===== src/rtl/switch_debouncer.sv =====
// Purpose: synchronises and debounces raw slide switches, one stability counter per bit.
// Latency: STABLE_CYCLES+2 edges from the first sampling edge to sw_clean; change pulses one cycle.
// Backpressure: none, free-running in the clk domain.
module switch_debouncer #(
    parameter int WIDTH         = 8,
    parameter int STABLE_CYCLES = 1000000,
    parameter int CNT_W         = 20
) (
    input  logic             clk,
    input  logic             rst_n,
    input  logic [WIDTH-1:0] sw_raw,
    output logic [WIDTH-1:0] sw_clean,
    output logic [WIDTH-1:0] sw_changed,
    output logic             any_changed
);

    localparam logic [CNT_W-1:0] CNT_LAST = CNT_W'(STABLE_CYCLES - 1);

    logic [WIDTH-1:0] s1;
    logic [WIDTH-1:0] s2;
    logic [WIDTH-1:0] clean_nxt;
    logic [WIDTH-1:0] changed_nxt;
    logic [CNT_W-1:0] cnt     [WIDTH];
    logic [CNT_W-1:0] cnt_nxt [WIDTH];

    // Any agreement between s2 and sw_clean discards the partial count.
    always_comb begin
        clean_nxt   = sw_clean;
        changed_nxt = '0;
        for (int i = 0; i < WIDTH; i++) begin
            cnt_nxt[i] = '0;
            if (s2[i] != sw_clean[i]) begin
                if (cnt[i] == CNT_LAST) begin
                    clean_nxt[i]   = s2[i];
                    changed_nxt[i] = 1'b1;
                end else begin
                    cnt_nxt[i] = cnt[i] + CNT_W'(1);
                end
            end
        end
    end

    always_ff @(posedge clk or negedge rst_n) begin
        if (!rst_n) begin
            s1          <= '0;
            s2          <= '0;
            sw_clean    <= '0;
            sw_changed  <= '0;
            any_changed <= 1'b0;
            for (int i = 0; i < WIDTH; i++) begin
                cnt[i] <= '0;
            end
        end else begin
            s1          <= sw_raw;
            s2          <= s1;
            sw_clean    <= clean_nxt;
            sw_changed  <= changed_nxt;
            any_changed <= |changed_nxt;
            for (int i = 0; i < WIDTH; i++) begin
                cnt[i] <= cnt_nxt[i];
            end
        end
    end

endmodule


===== config.mk =====
export PLATFORM = asap7
export DESIGN_NAME = switch_debouncer
export DESIGN_NICKNAME = d
export VERILOG_FILES = /design/src/rtl/switch_debouncer.sv
export SDC_FILE = /design/constraint.sdc
export NUM_CORES = 1
export LEC_CHECK = 0
export ABC_AREA = 1
export BUFFER_PORTS_ARGS = -buffer_cell BUFx2_ASAP7_75t_R
export CAP_MARGIN = 5
export CORE_ASPECT_RATIO = 0.8
export CORE_MARGIN = 2.5
export CORE_UTILIZATION = 50
export CORNER = BC
export DETAILED_ROUTE_END_ITERATION = 8
export PLACE_DENSITY_LB_ADDON = 0.1
export SLEW_MARGIN = 10
export SYNTH_ARGS = -nofsm -noshare
export SYNTH_HDL_FRONTEND = slang
export SYNTH_SLANG_ARGS = --single-unit

===== constraint.sdc =====
# times in ps, capacitances in fF
create_clock -name clk -period 239 [get_ports clk]
set_input_delay 11.95 -clock clk [delete_from_list [all_inputs] [get_ports clk]]
set_output_delay 11.95 -clock clk [all_outputs]
set_load 1 [all_outputs]

===== asap7_excerpts/config.mk =====
# From asap7/config.mk (excerpt)
# A value set with ?= is a default, which the design's own settings replace.
export DONT_USE_CELLS          = *x1p*_ASAP7* *xp*_ASAP7*
export DONT_USE_CELLS          += SDF* ICG*
export PLACE_DENSITY ?= 0.60
export MIN_ROUTING_LAYER       ?= M2
export MIN_CLK_ROUTING_LAYER   ?= M4
export MAX_ROUTING_LAYER       ?= M7

===== asap7_excerpts/tech.lef =====
# From asap7/lef/asap7_tech_1x_201209.lef (excerpt)
LAYER M1
  TYPE ROUTING ;
  DIRECTION VERTICAL ;
  PITCH 0.036 ;
  WIDTH 0.018 ;
END M1
LAYER M2
  TYPE ROUTING ;
  DIRECTION HORIZONTAL ;
  WIDTH 0.018 ;
  PITCH 0.045 0.036 ;
END M2
LAYER M3
  TYPE ROUTING ;
  DIRECTION VERTICAL ;
  PITCH 0.036 ;
  WIDTH 0.018 ;
END M3
LAYER M4
  TYPE ROUTING ;
  DIRECTION HORIZONTAL ;
  PITCH 0.048 ;
  WIDTH 0.024 ;
END M4
LAYER M5
  TYPE ROUTING ;
  DIRECTION VERTICAL ;
  PITCH 0.048 ;
  WIDTH 0.024 ;
END M5
LAYER M6
  TYPE ROUTING ;
  DIRECTION HORIZONTAL ;
  PITCH 0.064 ;
  WIDTH 0.032 ;
END M6
LAYER M7
  TYPE ROUTING ;
  DIRECTION VERTICAL ;
  PITCH 0.064 ;
  WIDTH 0.032 ;
  TYPE ROUTING ;
  DIRECTION VERTICAL ;
END M7
# From asap7/lef/asap7sc7p5t_28_R_1x_220121a.lef (excerpt)
SITE asap7sc7p5t
  CLASS CORE ;
  SIZE 0.054 BY 0.270 ;
END asap7sc7p5t

===== asap7_excerpts/setRC.tcl =====
# From asap7/setRC.tcl (excerpt)
# Resistance in kohm and capacitance in fF, per um of wire. Final timing uses extracted values instead.
set_layer_rc -layer M2 -resistance 4.62311E-02 -capacitance 1.84542E-01
set_layer_rc -layer M3 -resistance 3.63251E-02 -capacitance 1.53955E-01
set_layer_rc -layer M4 -resistance 2.03083E-02 -capacitance 1.89434E-01
set_layer_rc -layer M5 -resistance 1.93005E-02 -capacitance 1.71593E-01
set_layer_rc -layer M6 -resistance 1.18619E-02 -capacitance 1.76146E-01
set_layer_rc -layer M7 -resistance 1.25311E-02 -capacitance 1.47030E-01
set_wire_rc -signal -resistance 3.23151E-02 -capacitance 1.73323E-01
set_wire_rc -clock -resistance 5.13971E-02 -capacitance 1.44549E-01

===== asap7_excerpts/cells.lib =====
/* Parts of the Liberty data used for synthesis and timing (excerpt, values as in the source). It
   holds, for a selection of cell families, the type with the most instances after synthesis of run
   1. Some cells of the worst setup path after synthesis of run 1 are included. Delay tables are
   given for some arcs of that path. The other tables are samples, cut to their first index points.
   All files have the units and conditions of the first. Other cells, attributes and tables are
   omitted. */
/* asap7/lib/NLDM/asap7sc7p5t_INVBUF_RVT_FF_nldm_220122.lib.gz */
library (asap7sc7p5t_INVBUF_RVT_FF_nldm_211120) {
  delay_model : table_lookup;
  capacitive_load_unit (1,ff);
  leakage_power_unit : "1pW";
  time_unit : "1ps";
  voltage_unit : "1V";
  input_threshold_pct_fall : 50;
  input_threshold_pct_rise : 50;
  nom_temperature : 0;
  nom_voltage : 0.77;
  output_threshold_pct_fall : 50;
  output_threshold_pct_rise : 50;
  slew_lower_threshold_pct_fall : 10;
  slew_lower_threshold_pct_rise : 10;
  slew_upper_threshold_pct_fall : 90;
  slew_upper_threshold_pct_rise : 90;
  operating_conditions (PVT_0P77V_0C) {
    process : 1;
    temperature : 0;
    voltage : 0.77;
  }
  lu_table_template (delay_template_7x7_x1) {
    variable_1 : input_net_transition;
    variable_2 : total_output_net_capacitance;
  }
  cell (INVx1_ASAP7_75t_R) {
    area : 0.04374;
    leakage_power () {
      value : 32.6162;
    }
    pin (Y) {
      direction : output;
      function : "!A";
    }
    pin (A) {
      direction : input;
      capacitance : 0.683716;
      rise_capacitance : 0.683678;
      fall_capacitance : 0.683716;
    }
  }
  cell (INVx3_ASAP7_75t_R) {
    area : 0.0729;
    pin (Y) {
      direction : output;
      function : "!A";
      timing () {
        related_pin : "A";
        timing_sense : negative_unate;
        timing_type : combinational;
        cell_rise (delay_template_7x7_x1) {
          index_1 ("5, 10, 20, 40, 80, 160, 320");
          index_2 ("1.44, 2.88, 5.76, 11.52, 23.04, 46.08, 92.16");
          values ( \
            "4.33433, 5.65107, 8.23892, 13.3623, 23.5217, 43.7981, 84.3737", \
            "5.52383, 7.24391, 9.95335, 15.153, 25.1597, 45.4934, 86.1484", \
            "7.22276, 9.47072, 13.0249, 18.538, 28.7518, 48.9035, 89.4119", \
            "9.57215, 12.661, 17.4437, 24.6843, 35.7871, 55.9873, 96.3347", \
            "12.9264, 17.0005, 23.4641, 32.9358, 47.7739, 70.1984, 110.854", \
            "17.9092, 23.2924, 31.8372, 44.9038, 64.3855, 94.2093, 139.247", \
            "25.3584, 32.4478, 43.6872, 61.1956, 87.5443, 127.245, 186.824" \
          );
        }
      }
    }
    pin (A) {
      direction : input;
      capacitance : 1.95945;
      rise_capacitance : 1.95867;
      fall_capacitance : 1.95945;
    }
  }
}
/* asap7/lib/NLDM/asap7sc7p5t_SIMPLE_RVT_FF_nldm_211120.lib.gz */
library (asap7sc7p5t_SIMPLE_RVT_FF_nldm_250407) {
  lu_table_template (delay_template_7x7) {
    variable_1 : input_net_transition;
    variable_2 : total_output_net_capacitance;
  }
  power_lut_template (power_template_7x7) {
    variable_1 : input_transition_time;
    variable_2 : total_output_net_capacitance;
  }
  cell (AND3x1_ASAP7_75t_R) {
    area : 0.08748;
    cell_leakage_power : 64.4823;
    leakage_power () {
      value : 64.4823;
    }
    pin (Y) {
      direction : output;
      function : "(A * B * C)";
    }
    pin (A) {
      direction : input;
      capacitance : 0.653322;
      rise_capacitance : 0.652422;
      fall_capacitance : 0.653322;
    }
    pin (B) {
      direction : input;
      capacitance : 0.612447;
      rise_capacitance : 0.612447;
      fall_capacitance : 0.601276;
    }
    pin (C) {
      direction : input;
      capacitance : 0.645417;
      rise_capacitance : 0.645417;
      fall_capacitance : 0.633478;
    }
  }
  cell (NAND2x1_ASAP7_75t_R) {
    area : 0.08748;
    cell_leakage_power : 73.0228;
    leakage_power () {
      value : 73.0228;
    }
    pin (Y) {
      direction : output;
      function : "(!A) + (!B)";
      internal_power () {
        related_pin : "B";
        rise_power (power_template_7x7) {
          index_1 ("5, 10, 20");
          index_2 ("0.72, 1.44");
          values ( \
            "0.258992, 0.283162", \
            "0.236216, 0.257186", \
            "0.228164, 0.240709" \
          );
        }
      }
    }
    pin (A) {
      direction : input;
      capacitance : 1.07898;
      rise_capacitance : 1.07898;
      fall_capacitance : 1.04531;
    }
    pin (B) {
      direction : input;
      capacitance : 1.08055;
      rise_capacitance : 1.07894;
      fall_capacitance : 1.08055;
    }
  }
  cell (NOR2x1_ASAP7_75t_R) {
    area : 0.08748;
    cell_leakage_power : 45.8729;
    leakage_power () {
      value : 45.8729;
    }
    pin (Y) {
      direction : output;
      function : "(!A * !B)";
      timing () {
        related_pin : "B";
        timing_sense : negative_unate;
        timing_type : combinational;
        cell_fall (delay_template_7x7) {
          index_1 ("5, 10, 20, 40, 80, 160, 320");
          index_2 ("0.72, 1.44, 2.88, 5.76, 11.52, 23.04, 46.08");
          values ( \
            "5.76459, 7.58798, 11.061, 17.8188, 31.1867, 57.8425, 111.108", \
            "7.09374, 9.07232, 12.5792, 19.3799, 32.7821, 59.4597, 112.744", \
            "8.81029, 11.4265, 15.6103, 22.5113, 35.9617, 62.696, 115.993", \
            "11.1162, 14.5169, 20.0074, 28.5541, 42.3803, 69.1332, 122.453", \
            "14.1667, 18.6409, 25.8586, 37.1815, 54.4579, 82.1005, 135.469", \
            "18.2503, 24.149, 33.5791, 48.4299, 71.3225, 106.142, 161.47", \
            "23.5388, 31.4111, 43.8414, 63.4648, 93.5587, 139.744, 209.659" \
          );
        }
      }
    }
    pin (A) {
      direction : input;
      capacitance : 1.08944;
      rise_capacitance : 1.05275;
      fall_capacitance : 1.08944;
    }
    pin (B) {
      direction : input;
      capacitance : 1.10419;
      rise_capacitance : 1.10419;
      fall_capacitance : 1.10223;
    }
  }
}
/* asap7/lib/NLDM/asap7sc7p5t_SEQ_RVT_FF_nldm_220123.lib */
library (asap7sc7p5t_SEQ_RVT_FF_nldm_220123) {
  power_lut_template (passive_power_template_7x1) {
    variable_1 : input_transition_time;
  }
  cell (DFFASRHQNx1_ASAP7_75t_R) {
    area : 0.37908;
    leakage_power () {
      value : 190.671;
    }
    pin (QN) {
      direction : output;
      function : "IQN";
    }
    pin (CLK) {
      direction : input;
      capacitance : 0.503152;
      rise_capacitance : 0.503152;
      fall_capacitance : 0.502958;
      internal_power () {
        when : "(!D * !RESETN * !SETN * !QN)";
        rise_power (passive_power_template_7x1) {
          index_1 ("5, 10");
          values ( \
            "0.3345, 0.32966" \
          );
        }
      }
    }
    pin (D) {
      direction : input;
      capacitance : 0.623429;
      rise_capacitance : 0.623429;
      fall_capacitance : 0.620511;
    }
    pin (RESETN) {
      direction : input;
      capacitance : 0.802909;
      rise_capacitance : 0.802909;
      fall_capacitance : 0.800303;
    }
    pin (SETN) {
      direction : input;
      capacitance : 1.16446;
      rise_capacitance : 1.16211;
      fall_capacitance : 1.16446;
    }
    ff (IQN,IQNN) {
      clear : "!SETN";
      clocked_on : "CLK";
      next_state : "!D";
      preset : "!RESETN";
    }
  }
}

## The excerpt's cells in the synthesized netlist of run 1

Cells by type:

| cell | count | area of all instances (µm²) |
|---|---|---|
| DFFASRHQNx1 | 193 | 73.162 |
| INVx1 | 192 | 8.398 |
| NAND2x1 | 187 | 16.359 |
| NOR2x1 | 165 | 14.434 |
| AND3x1 | 98 | 8.573 |
| INVx3 | 4 | 0.292 |
| types not in the excerpt (25) | 303 | 34.321 |
| total | 1142 | 155.539 |

## Cell delays on the worst setup path before layout of run 1

Ideal clock, no wire load.

| start of the path | value |
|---|---|
| path type | register to register |
| launch clock arrival | 0.0 ps |

Arcs:

| cell | pins | transitions | input transition (ps) | load capacitance (fF) | arc delay (ps) |
|---|---|---|---|---|---|
| DFFASRHQNx1 | CLK to QN | rise to rise | 0.0 | 3.24 | 46.0 |
| NOR2x1 | B to Y | rise to fall | 29.5 | 2.90 | 17.8 |
| AND2x2 | A to Y | fall to fall | 21.6 | 1.08 | 19.7 |
| NAND2x1 | B to Y | fall to rise | 6.7 | 1.10 | 7.9 |
| NOR2x1 | B to Y | rise to fall | 12.9 | 3.72 | 15.4 |
| AO21x1 | A1 to Y | fall to fall | 23.2 | 0.69 | 19.2 |
| BUFx3 | A to Y | fall to fall | 7.4 | 11.58 | 22.1 |
| INVx3 | A to Y | fall to rise | 22.1 | 3.89 | 11.1 |
| AND3x2 | A to Y | rise to rise | 13.5 | 0.62 | 20.4 |

| at the end point | value |
|---|---|
| arrival | 179.6 ps |
| required time | 224.2 ps |
| setup slack | 44.7 ps |

==> results by group, run 1 <==
Clock tree
  • Longest Clk Path Bufs: 2
  • Worst-path clk slew: between 10 and 15 ps
  • CTS tree: built
  • CTS-repair resized insts: 0
  • Hold buffers post-CTS: between 40 and 50
  • Clk Latency, worst-skew pair: roughly 65 ps
  • CTS Root Cell: BUFx4
  • Number of clock sinks: 193
  • H-Tree Level Count: 4
  • Post-CTS Setup Inserts: 0
  • Total CTS buffers: 17

Floorplanning
  • Core Rows: between 50 and 60
  • Ports: 27
  • Die X: 24.7 um
  • Total core area: approximately 300 um2
  • Die Height: about 21 um
  • Starting density of the core: 0.514
  • Die Area: between 500 and 600 um2

Critical path
  • WS Path Type: reg2reg
  • Crit Path Max Fanout: 8
  • CP Cell Sequence: NOR2x2 > NAND2x2 > NOR2x1 > INVx2 > NOR2x2 > NAND2x2 > INVx2 > NAND2x1 > AND3x1
  • CP Capture Type: flip-flop
  • Crit start category: flip-flop
  • Crit path DAT: roughly 260 ps
  • Critical path's top delay family: simple AND/OR/NAND/NOR gates
  • Crit path required time: roughly 290 ps
  • Crit path buf inv count: 2
  • Slowest cell delay on critical path: 54 ps
  • CP max stage cell: DFFASRHQNx1

Timing
  • Fmax: ~4.8 GHz
  • Tcrit/Tclk final: 0.872
  • Post-route minimum period: 208 ps
  • Total negative slack: 0 ps
  • Slew HR: 0.332
  • Hold Vio Cnt, Final: 0
  • Worst Skew: between 4 and 5 ps
  • Setup violations, final: 0
  • Slew @ Worst Pin: 214 ps
  • Final Max Tran Viols: 0
  • RSZ-0062 raised after global routing: no

Finish
  • Share of layout cells above drive strength 1: 0.167
  • Area Overhead vs Synth: 14.5%
  • Fillers: around 1700
  • Commonest non-fill, non-tap cells in the layout: DFFASRHQNx1, TIEHIx1, INVx1
  • Reg area: ~73 um2
  • Final core occ: 0.588
  • Nets: approximately 1400
  • Antenna Diode Count: 0
  • Fin area: 178 um2
  • Multi-input gate area: 72.3 um2

Route
  • Via count: 9700
  • WL per Instance: between 1.5 and 2 um
  • Routed vias/inst: about 6.3
  • Drt first-iter violations: between 150 and 200
  • First-pass DRT Iterations: 3
  • M2 Wirelength: 1090 um
  • Post-DRT Antenna Nets: 0
  • Wire length on M3: 1130 um
  • DRC viols: 0
  • Post-Route WL: between 2000 and 2500 um
  • Detail Route M4 WL: around 180 um

Global route
  • Largest net degree at the start of global routing: 60
  • Total grt overflow: 0
  • Gr usage total: 0.0587
  • First-pass GRT wire length: between 4000 and 5000 um
  • Vias in the first global route: around 8900

Power
  • Static leakage: between 80 and 90 nW
  • Switching Share: 0.310
  • Peak VDD IR: between 7 and 8 mV
  • Sequential share of power: 0.390
  • Net Sw Power: between 0.5 and 0.6 mW
  • Power Dens Cells: between 10000 and 15000 nW/um2
  • Comb power frac: 0.080
  • Total power: 1.88 mW
  • Clock share of power: 0.530
  • Internal power: approximately 1.3 mW

Synth
  • Cell taking the most area after synthesis: DFFASRHQNx1
  • Yosys warning total: 1
  • Leading post-synthesis cells by cell area: DFFASRHQNx1, NAND2x1, NOR2x1
  • Combinational family with the most area after synthesis: simple AND/OR/NAND/NOR gates
  • Syn Inst Count: between 1000 and 1500
  • Adder-cell area share of the yosys netlist: 0
  • Yosys cell types: 31
  • Synthesized area: 156 um2
  • Yosys reg bits: around 190
  • Sequential share of the synthesized area: 0.470
  • Post-synthesis compound-gate area fraction: 0.0946
  • Post-synthesis simple-gate area fraction: 0.356
  • Top cell type's share of synthesized area: 0.470
  • Xor and xnor area share after synthesis: 0.0144
  • Mapped Avg Cell Area: 0.136 um2

Placement
  • GPL Wtd Cong: between 0.5 and 0.6
  • IO buf count: 26
  • DP HPWL: around 1800 um
  • Placed Area: approximately 170 um2

Run
  • Max-Cap Viols: 0

Hold path
  • HP Class: in2async

Status
  • Status: finished, final reports clean
final cells by class:
cell class,instances,share of cell area
clock buffers,22,0.0245
repair buffers,82,0.0354
well taps,114,0.0187
multi-input cells,733,0.406
flip-flops and latches,193,0.411
tie cells,193,0.0474
clock inverters,9,0.00590
inverters,203,0.0511
worst register-to-register path, stage delays in order (launching register included):
cell,delay [ps]
DFFASRHQNx1,54
NOR2x2,16
NAND2x2,15
NOR2x1,13
INVx2,11
NOR2x2,18
NAND2x2,24
INVx2,12
NAND2x1,12
AND3x1,20
per-layer routing:
metal  GRT usage  share of wire
M4        0.0192          0.073
M6             0              0
M7             0              0
M3         0.109           0.46
M2         0.150           0.45
M5        0.0101          0.013
Yosys cell counts, drive strengths merged:
cell and instances:
TIEHI 1, NOR2 175, AND2 49, OR4 12
BUF 12, NAND2 197, XNOR2 1, XOR2 13
AO31 1, NAND3 27, INV 203, AOI211 3
OR2 10, AND3 100, OAI21 31, AO21 36
NOR3 8, DFFASRHQN 193, AND4 5, OR3 1
AOI21 45, OA21 19
power by group through the flow:
stage	Combinational [mW]	Clock, mW	Sequential [mW]
2_1_floorplan	0.0962	0	0.750
3_3_place_gp	0.135	0	0.751
3_5_place_dp	0.136	0	0.751
4_1_cts	0.151	1.02	0.734
5_1_grt	0.162	1.05	0.734
6_report	0.151	0.997	0.733
sequential cells by signal (all words and copies together), names as in the netlist:
register and cells:
cnt 160, s2 8, s1 8, any_changed 1, sw_clean 8, sw_changed 8
through the flow:
step	cells	hold slack (ps)	worst slack [ps]
2_1_floorplan	1334	-4.95	44.7
6_report	1549	3.38	30.5
3_5_place_dp	1474	13.1	34.1
5_1_grt	1549	0.607	20.1
4_1_cts	1549	0.131	31.0
3_3_place_gp	1474	13.2	36.0
logic make-up (layout without fill, tap and decap cells):
kind of cell / after synthesis / after routing
flip-flops: 193 / 193
other: 1 / 193
AND/OR/NAND/NOR: 584 / 584
buffers and inverters: 215 / 316
AO/OA/AOI/OAI: 135 / 135
XOR/XNOR: 14 / 14
path summary, 6_finish.rpt:
path	start	endpoint	slack [ps]	cells after the start
max in group asynchronous	rst_n	cnt[113]	139	5
worst max register to register	cnt[100]	cnt[114]	31	9
worst min-delay path	rst_n	cnt[53]	3	5
worst min register to register	s1[3]	s2[3]	28	1
min in group clk	sw_raw[0]	s1[0]	4	6
worst max-delay path	cnt[100]	cnt[114]	31	9
Power figures use the tool's default switching activity.
==> run 2: changes to the inputs <==
--- a/config.mk
+++ b/config.mk
@@ -13,8 +13,9 @@
 export CORE_UTILIZATION = 50
 export CORNER = BC
 export DETAILED_ROUTE_END_ITERATION = 8
-export PLACE_DENSITY_LB_ADDON = 0.1
-export SLEW_MARGIN = 10
+export MAX_ROUTING_LAYER = M5
+export PLACE_DENSITY = 0.71
+export SLEW_MARGIN = 20
 export SYNTH_ARGS = -nofsm -noshare
 export SYNTH_HDL_FRONTEND = slang
 export SYNTH_SLANG_ARGS = --single-unit
==> results by group, run 2 (synthesis results as in run 1) <==
Route
  • DRC viols: 0
  • Routed vias/inst: about 6
  • Via count: 9599
  • Drt first-iter violations: between 150 and 200
  • Post-Route WL: 2380 um
  • Post-DRT Antenna Nets: 0
  • WL per Instance: 1.53 um
  • First-pass DRT Iterations: 3

Critical path
  • Crit Path Max Fanout: 7
  • CP Cell Sequence: NOR2x1 > AND3x2 > INVx3 > NOR2x2 > NAND2x2 > INVx2 > NAND3x1 > AOI21x1
  • WS Path Type: reg2reg
  • Critical path's top delay family: simple AND/OR/NAND/NOR gates
  • Crit path buf inv count: 2
  • Crit path required time: between 200 and 300 ps
  • CP max stage cell: DFFASRHQNx1
  • CP Capture Type: flip-flop
  • Crit path DAT: between 200 and 300 ps
  • Crit start category: flip-flop
  • Slowest cell delay on critical path: 49 ps

Floorplanning
  • Total core area: ~300 um2
  • Die Area: 514 um2
  • Ports: 27
  • Die Height: between 20 and 25 um
  • Core Rows: 57
  • Die X: around 25 um
  • Starting density of the core: 0.514

Global route
  • Total grt overflow: 0
  • First-pass GRT wire length: a little over 4000 um
  • Gr usage total: 0.0764
  • Largest net degree at the start of global routing: 55
  • Vias in the first global route: 8920

Power
  • Sequential share of power: 0.387
  • Switching Share: 0.324
  • Internal power: roughly 1.3 mW
  • Static leakage: just over 80 nW
  • Net Sw Power: about 0.61 mW
  • Comb power frac: 0.081
  • Clock share of power: 0.532
  • Power Dens Cells: 10600 nW/um2
  • Peak VDD IR: approximately 4.6 mV

Clock tree
  • Number of clock sinks: around 190
  • H-Tree Level Count: 4
  • Worst-path clk slew: 14 ps
  • CTS Root Cell: BUFx4
  • Clk Latency, worst-skew pair: roughly 69 ps
  • CTS tree: built
  • Post-CTS Setup Inserts: 0
  • Longest Clk Path Bufs: 2
  • Total CTS buffers: 17

Hold path
  • HP Class: in2reg

Timing
  • Slew @ Worst Pin: 182 ps
  • Setup violations, final: 0
  • Final Max Tran Viols: 0
  • Tcrit/Tclk final: 0.871
  • Slew HR: 0.432
  • Hold Vio Cnt, Final: 0
  • Fmax: 4.80 GHz
  • Post-route minimum period: between 200 and 250 ps
  • Total negative slack: 0 ps
  • Worst Skew: approximately 8.9 ps
  • RSZ-0062 raised after global routing: no

Finish
  • Final non-filler cell total: about 1600
  • Commonest non-fill, non-tap cells in the layout: DFFASRHQNx1, TIEHIx1, INVx1
  • Nets: around 1400
  • Area Overhead vs Synth: 15.0%
  • Fillers: about 1600
  • Antenna Diode Count: 0
  • Share of layout cells above drive strength 1: 0.170
  • Final core occ: 0.591
  • Top reg by flops: cnt
  • Max reg flops: 160

Status
  • Status: finished, final reports clean

Placement
  • DP HPWL: 1750 um
  • IO buf count: 26
  • Placed cells: between 1000 and 1500
  • GPL Wtd Cong: between 0.5 and 0.6

Run
  • Max-Cap Viols: 0
run 2: cell count changes in the layout (fill, tap and decap cells not counted), moves of 2 or more:
| cell | change |
|---|---|
| BUFx6f | +2 |
| BUFx8 | -2 |
| INVx3 | -2 |
| BUFx3 | -6 |
| BUFx2 | +7 |
| INVx5 | +2 |
| CKINVDCx6p67 | +2 |
run 2: stage by stage:
step | instance area (um2) | hold WS (ps) | worst slack [ps] | total power [mW]
3_3_place_gp | 169 | 13.1 | 37.5 | 0.884
3_5_place_dp | 169 | 13.1 | 36.4 | 0.885
2_1_floorplan | 164 | -4.95 | 44.7 | 0.846
6_report | 179 | 4.99 | 30.8 | 1.89
5_1_grt | 179 | 0.949 | 21.1 | 1.96
4_1_cts | 178 | 0.183 | 31.8 | 1.91
run 2: power groups by stage:
stage	clock network, mW	logic (mW)	registers [mW]
4_1_cts	1.02	0.151	0.733
2_1_floorplan	0	0.0962	0.750
3_5_place_dp	0	0.134	0.751
3_3_place_gp	0	0.133	0.751
6_report	1.01	0.153	0.733
5_1_grt	1.06	0.164	0.733
run 2: area by class of cell:
type                    count  area [um2]  area share
well taps                 114        3.32      0.0186
clock buffers              20        4.01      0.0224
tie cells                 193        8.44      0.0472
inverters                 203        9.10      0.0509
clock inverters            12        1.90      0.0106
multi-input cells         733        72.3       0.404
repair buffers             85        6.58      0.0368
flip-flops and latches    193        73.2       0.409
run 2: worst register-to-register path, stage delays in order, from the launching register on:
cell and delay [ps]:
DFFASRHQNx1 49, NOR2x1 18, AND3x2 34, INVx3 14
NOR2x2 18, NAND2x2 19, INVx2 18, NAND3x1 10
AOI21x1 10
run 2: final timing paths:
| kind | to | depth (start not counted) | start | slack, ps |
|---|---|---|---|---|
| max | cnt[159] | 8 | cnt[140] | 31 |
| min | s1[1] | 6 | sw_raw[1] | 5 |
| max reg2reg | cnt[159] | 8 | cnt[140] | 31 |
| min reg2reg | s2[1] | 1 | s1[1] | 30 |
| max in group asynchronous | cnt[93] | 5 | rst_n | 153 |
| min in group asynchronous | cnt[87] | 5 | rst_n | 5 |
run 2: layer usage:
layer  part of all wire  wire length [um]  vias up  global-route usage
M7                    0                 0        -                   -
M6                    0                 0        0                   -
M5                0.021                49        0              0.0154
M4                0.066               158       42              0.0170
M3                 0.47              1110      294               0.109
M2                 0.45              1060     5359               0.147
M1                    -                 -     3904                   -
run 2: timing repair:
| item | CTS | global route |
|---|---|---|
| resized for setup | 0 | 0 |
| endpoints found under the hold margin | 62 | 5 |
| hold buffers | 46 | 5 |
==> run 3: changes to the inputs <==
--- a/config.mk
+++ b/config.mk
@@ -5,7 +5,6 @@
 export SDC_FILE = /design/constraint.sdc
 export NUM_CORES = 1
 export LEC_CHECK = 0
-export ABC_AREA = 1
 export BUFFER_PORTS_ARGS = -buffer_cell BUFx2_ASAP7_75t_R
 export CAP_MARGIN = 5
 export CORE_ASPECT_RATIO = 0.8
==> results by group, run 3 <==
Status
  • Status: finished, final reports clean

Timing
  • Fmax: about 4.3 GHz
  • Post-route minimum period: 234 ps
  • Slew @ Worst Pin: approximately 190 ps
  • Hold Vio Cnt, Final: 0
  • Worst Skew: about 6.0 ps
  • RSZ-0062 raised after global routing: no
  • Final hold slack: approximately 2.1 ps
  • Tcrit/Tclk final: 0.977
  • Final Max Tran Viols: 0
  • Setup violations, final: 0
  • Final WS setup: ~5.4 ps
  • Slew HR: 0.399

Clock tree
  • CTS Root Cell: BUFx4
  • Clk Latency, worst-skew pair: 66 ps
  • Number of clock sinks: about 190
  • Total CTS buffers: 17
  • CTS tree: built
  • H-Tree Level Count: 4
  • Worst-path clk slew: between 15 and 20 ps
  • Longest Clk Path Bufs: 2

Finish
  • Fin area: 157 um2
  • Nets: approximately 1200
  • Area Overhead vs Synth: 18.2%
  • Max reg flops: 160
  • Commonest non-fill, non-tap cells in the layout: DFFASRHQNx1, TIEHIx1, AND3x1
  • Top reg by flops: cnt
  • Antenna Diode Count: 0
  • Share of layout cells above drive strength 1: 0.245

Floorplanning
  • Die Height: 19.6 um
  • Die X: about 23 um
  • Ports: 27
  • Core Rows: 53
  • Die Area: ~460 um2
  • Total core area: around 260 um2
  • Starting density of the core: 0.511

Critical path
  • R2R depth: 5
  • Crit Path Max Fanout: 8
  • Crit start category: flip-flop
  • WS Path Type: reg2reg
  • Crit path required time: roughly 290 ps
  • Crit path DAT: approximately 290 ps
  • Worst reg2reg endpoint: cnt[116]
  • Reg2reg setup slack: between 5 and 6 ps
  • CP Capture Type: flip-flop
  • Worst r2r src: cnt[104]

Route
  • WL per Instance: ~1.7 um
  • DRC viols: 0
  • Post-DRT Antenna Nets: 0
  • First-pass DRT Iterations: 3
  • Post-Route WL: ~2100 um
  • Drt first-iter violations: 205
  • Via count: ~8400
  • Routed vias/inst: between 6 and 7

Synth
  • Yosys reg bits: just under 200
  • Top cell type's share of synthesized area: 0.549
  • Commonest cells in the netlist: DFFASRHQNx1, AND3x1, NAND2x1
  • Sequential share of the synthesized area: 0.549
  • Yosys warning total: 1
  • Leading post-synthesis cells by cell area: DFFASRHQNx1, AND3x1, NAND2x1
  • Yosys cell types: 29
  • Cell taking the most area after synthesis: DFFASRHQNx1
  • Synthesized area: roughly 130 um2
  • Dominant cell by count in the synthesized netlist: DFFASRHQNx1
  • Asr flop ratio synth: 1.00
  • Ys flop type: DFFASRHQNx1
  • Syn Inst Count: 843
  • Mapped Avg Cell Area: around 0.16 um2

Global route
  • Total grt overflow: 0
  • Largest net degree at the start of global routing: 57
  • Vias in the first global route: about 7600
  • First-pass GRT wire length: 3580 um
  • Gr usage total: 0.0752

Placement
  • DP HPWL: between 1000 and 1500 um
  • Place WS: approximately 1.9 ps
  • Placed Area: 149 um2
  • GPL Wtd Cong: roughly 0.58
  • IO buf count: 26

Power
  • Power Dens Cells: roughly 12000 nW/um2
  • Static leakage: about 72 nW
  • Peak VDD IR: ~6 mV

Hold path
  • HP Class: in2async

Run
  • Max-Cap Viols: 0
-- run 3: cell count changes in the layout (fill, tap and decap cells not counted), sizes merged, moves of 18 or more --
cell,delta
AOI21,-36
AND3,+25
NOR2,-158
OR4,+28
OR3,+60
AO21,-34
NAND2,-102
BUF,+27
NAND3,-26
OR2,+32
INV,-139
XOR2,+18
-- run 3: through the flow --
| stage | power [mW] | TNS, ps | utilization | std cells |
|---|---|---|---|---|
| 5_1_grt | 1.91 | 0 | 0.604 | 1262 |
| 6_report | 1.85 | 0 | 0.604 | 1262 |
| 2_1_floorplan | 0.840 | -1.29 | - | 1035 |
| 3_3_place_gp | 0.887 | 0 | 0.570 | 1186 |
| 3_5_place_dp | 0.888 | 0 | 0.570 | 1186 |
| 4_1_cts | 1.86 | 0 | 0.604 | 1262 |
-- run 3: routing by layer --
metal  vias up  global-route usage  part of all wire  routed length (um)
M7           -                   -                 0                   0
M6           0                   -                 0                   0
M5           0              0.0144             0.019                  41
M4          33              0.0180             0.076                 161
M3         308               0.105              0.47                 983
M2        4793               0.146              0.44                 920
M1        3284                   -                 -                   -
-- run 3: timing repair --
action                                  CTS  global route
gates resized for setup                   0             1
hold endpoints to repair                 64             0
endpoints found under the setup margin    0             1
hold buffers                             44             0
setup buffers                             0             0
-- run 3: how the worst max path moves through the flow --
stage,to,depth (start not counted),startpoint,slack (ps)
finish,cnt[116],5,cnt[104],5
global route,cnt[116],5,cnt[104],0.4
CTS,cnt[116],5,cnt[104],1
detailed placement,cnt[116],5,cnt[104],2
global placement,cnt[116],5,cnt[104],4
floorplan,cnt[116],6,cnt[101],-1
-- run 3: cells by family (layout without fill, tap and decap cells) --
logic type	count (synthesis)	count (layout)	synth area share
simple gates	470	470	0.322
flops	193	193	0.549
buf+inv	87	208	0.0345
compound gates	51	51	0.0443
xor+xnor	41	41	0.0497
other cells	1	193	0.000329
-- run 3: final cells by class --
type                    count  area (um2)
clock buffers              21        3.86
clock inverters            11        1.79
fillers                  1277         103
inverters                  65        2.84
multi-input cells         562        55.4
flip-flops and latches    193        73.2
well taps                 106        3.09
tie cells                 193        8.44
repair buffers            111        8.84
-- run 3: critical path, cell delays in order, from the launching register on --
cell and delay (ps):
DFFASRHQNx1 45, OR5x1 47, OR5x1 41, OR4x2 45, XOR2x2 29, AND2x2 14
-- run 3: power by group --
part	leakage (nW)	total [mW]	internal, mW	switching (mW)
combinational	47.9	0.153	0.0577	0.0952
sequential	19.7	0.733	0.720	0.0127
clock	4.53	0.961	0.480	0.481
total	72.1	1.85	1.26	0.589
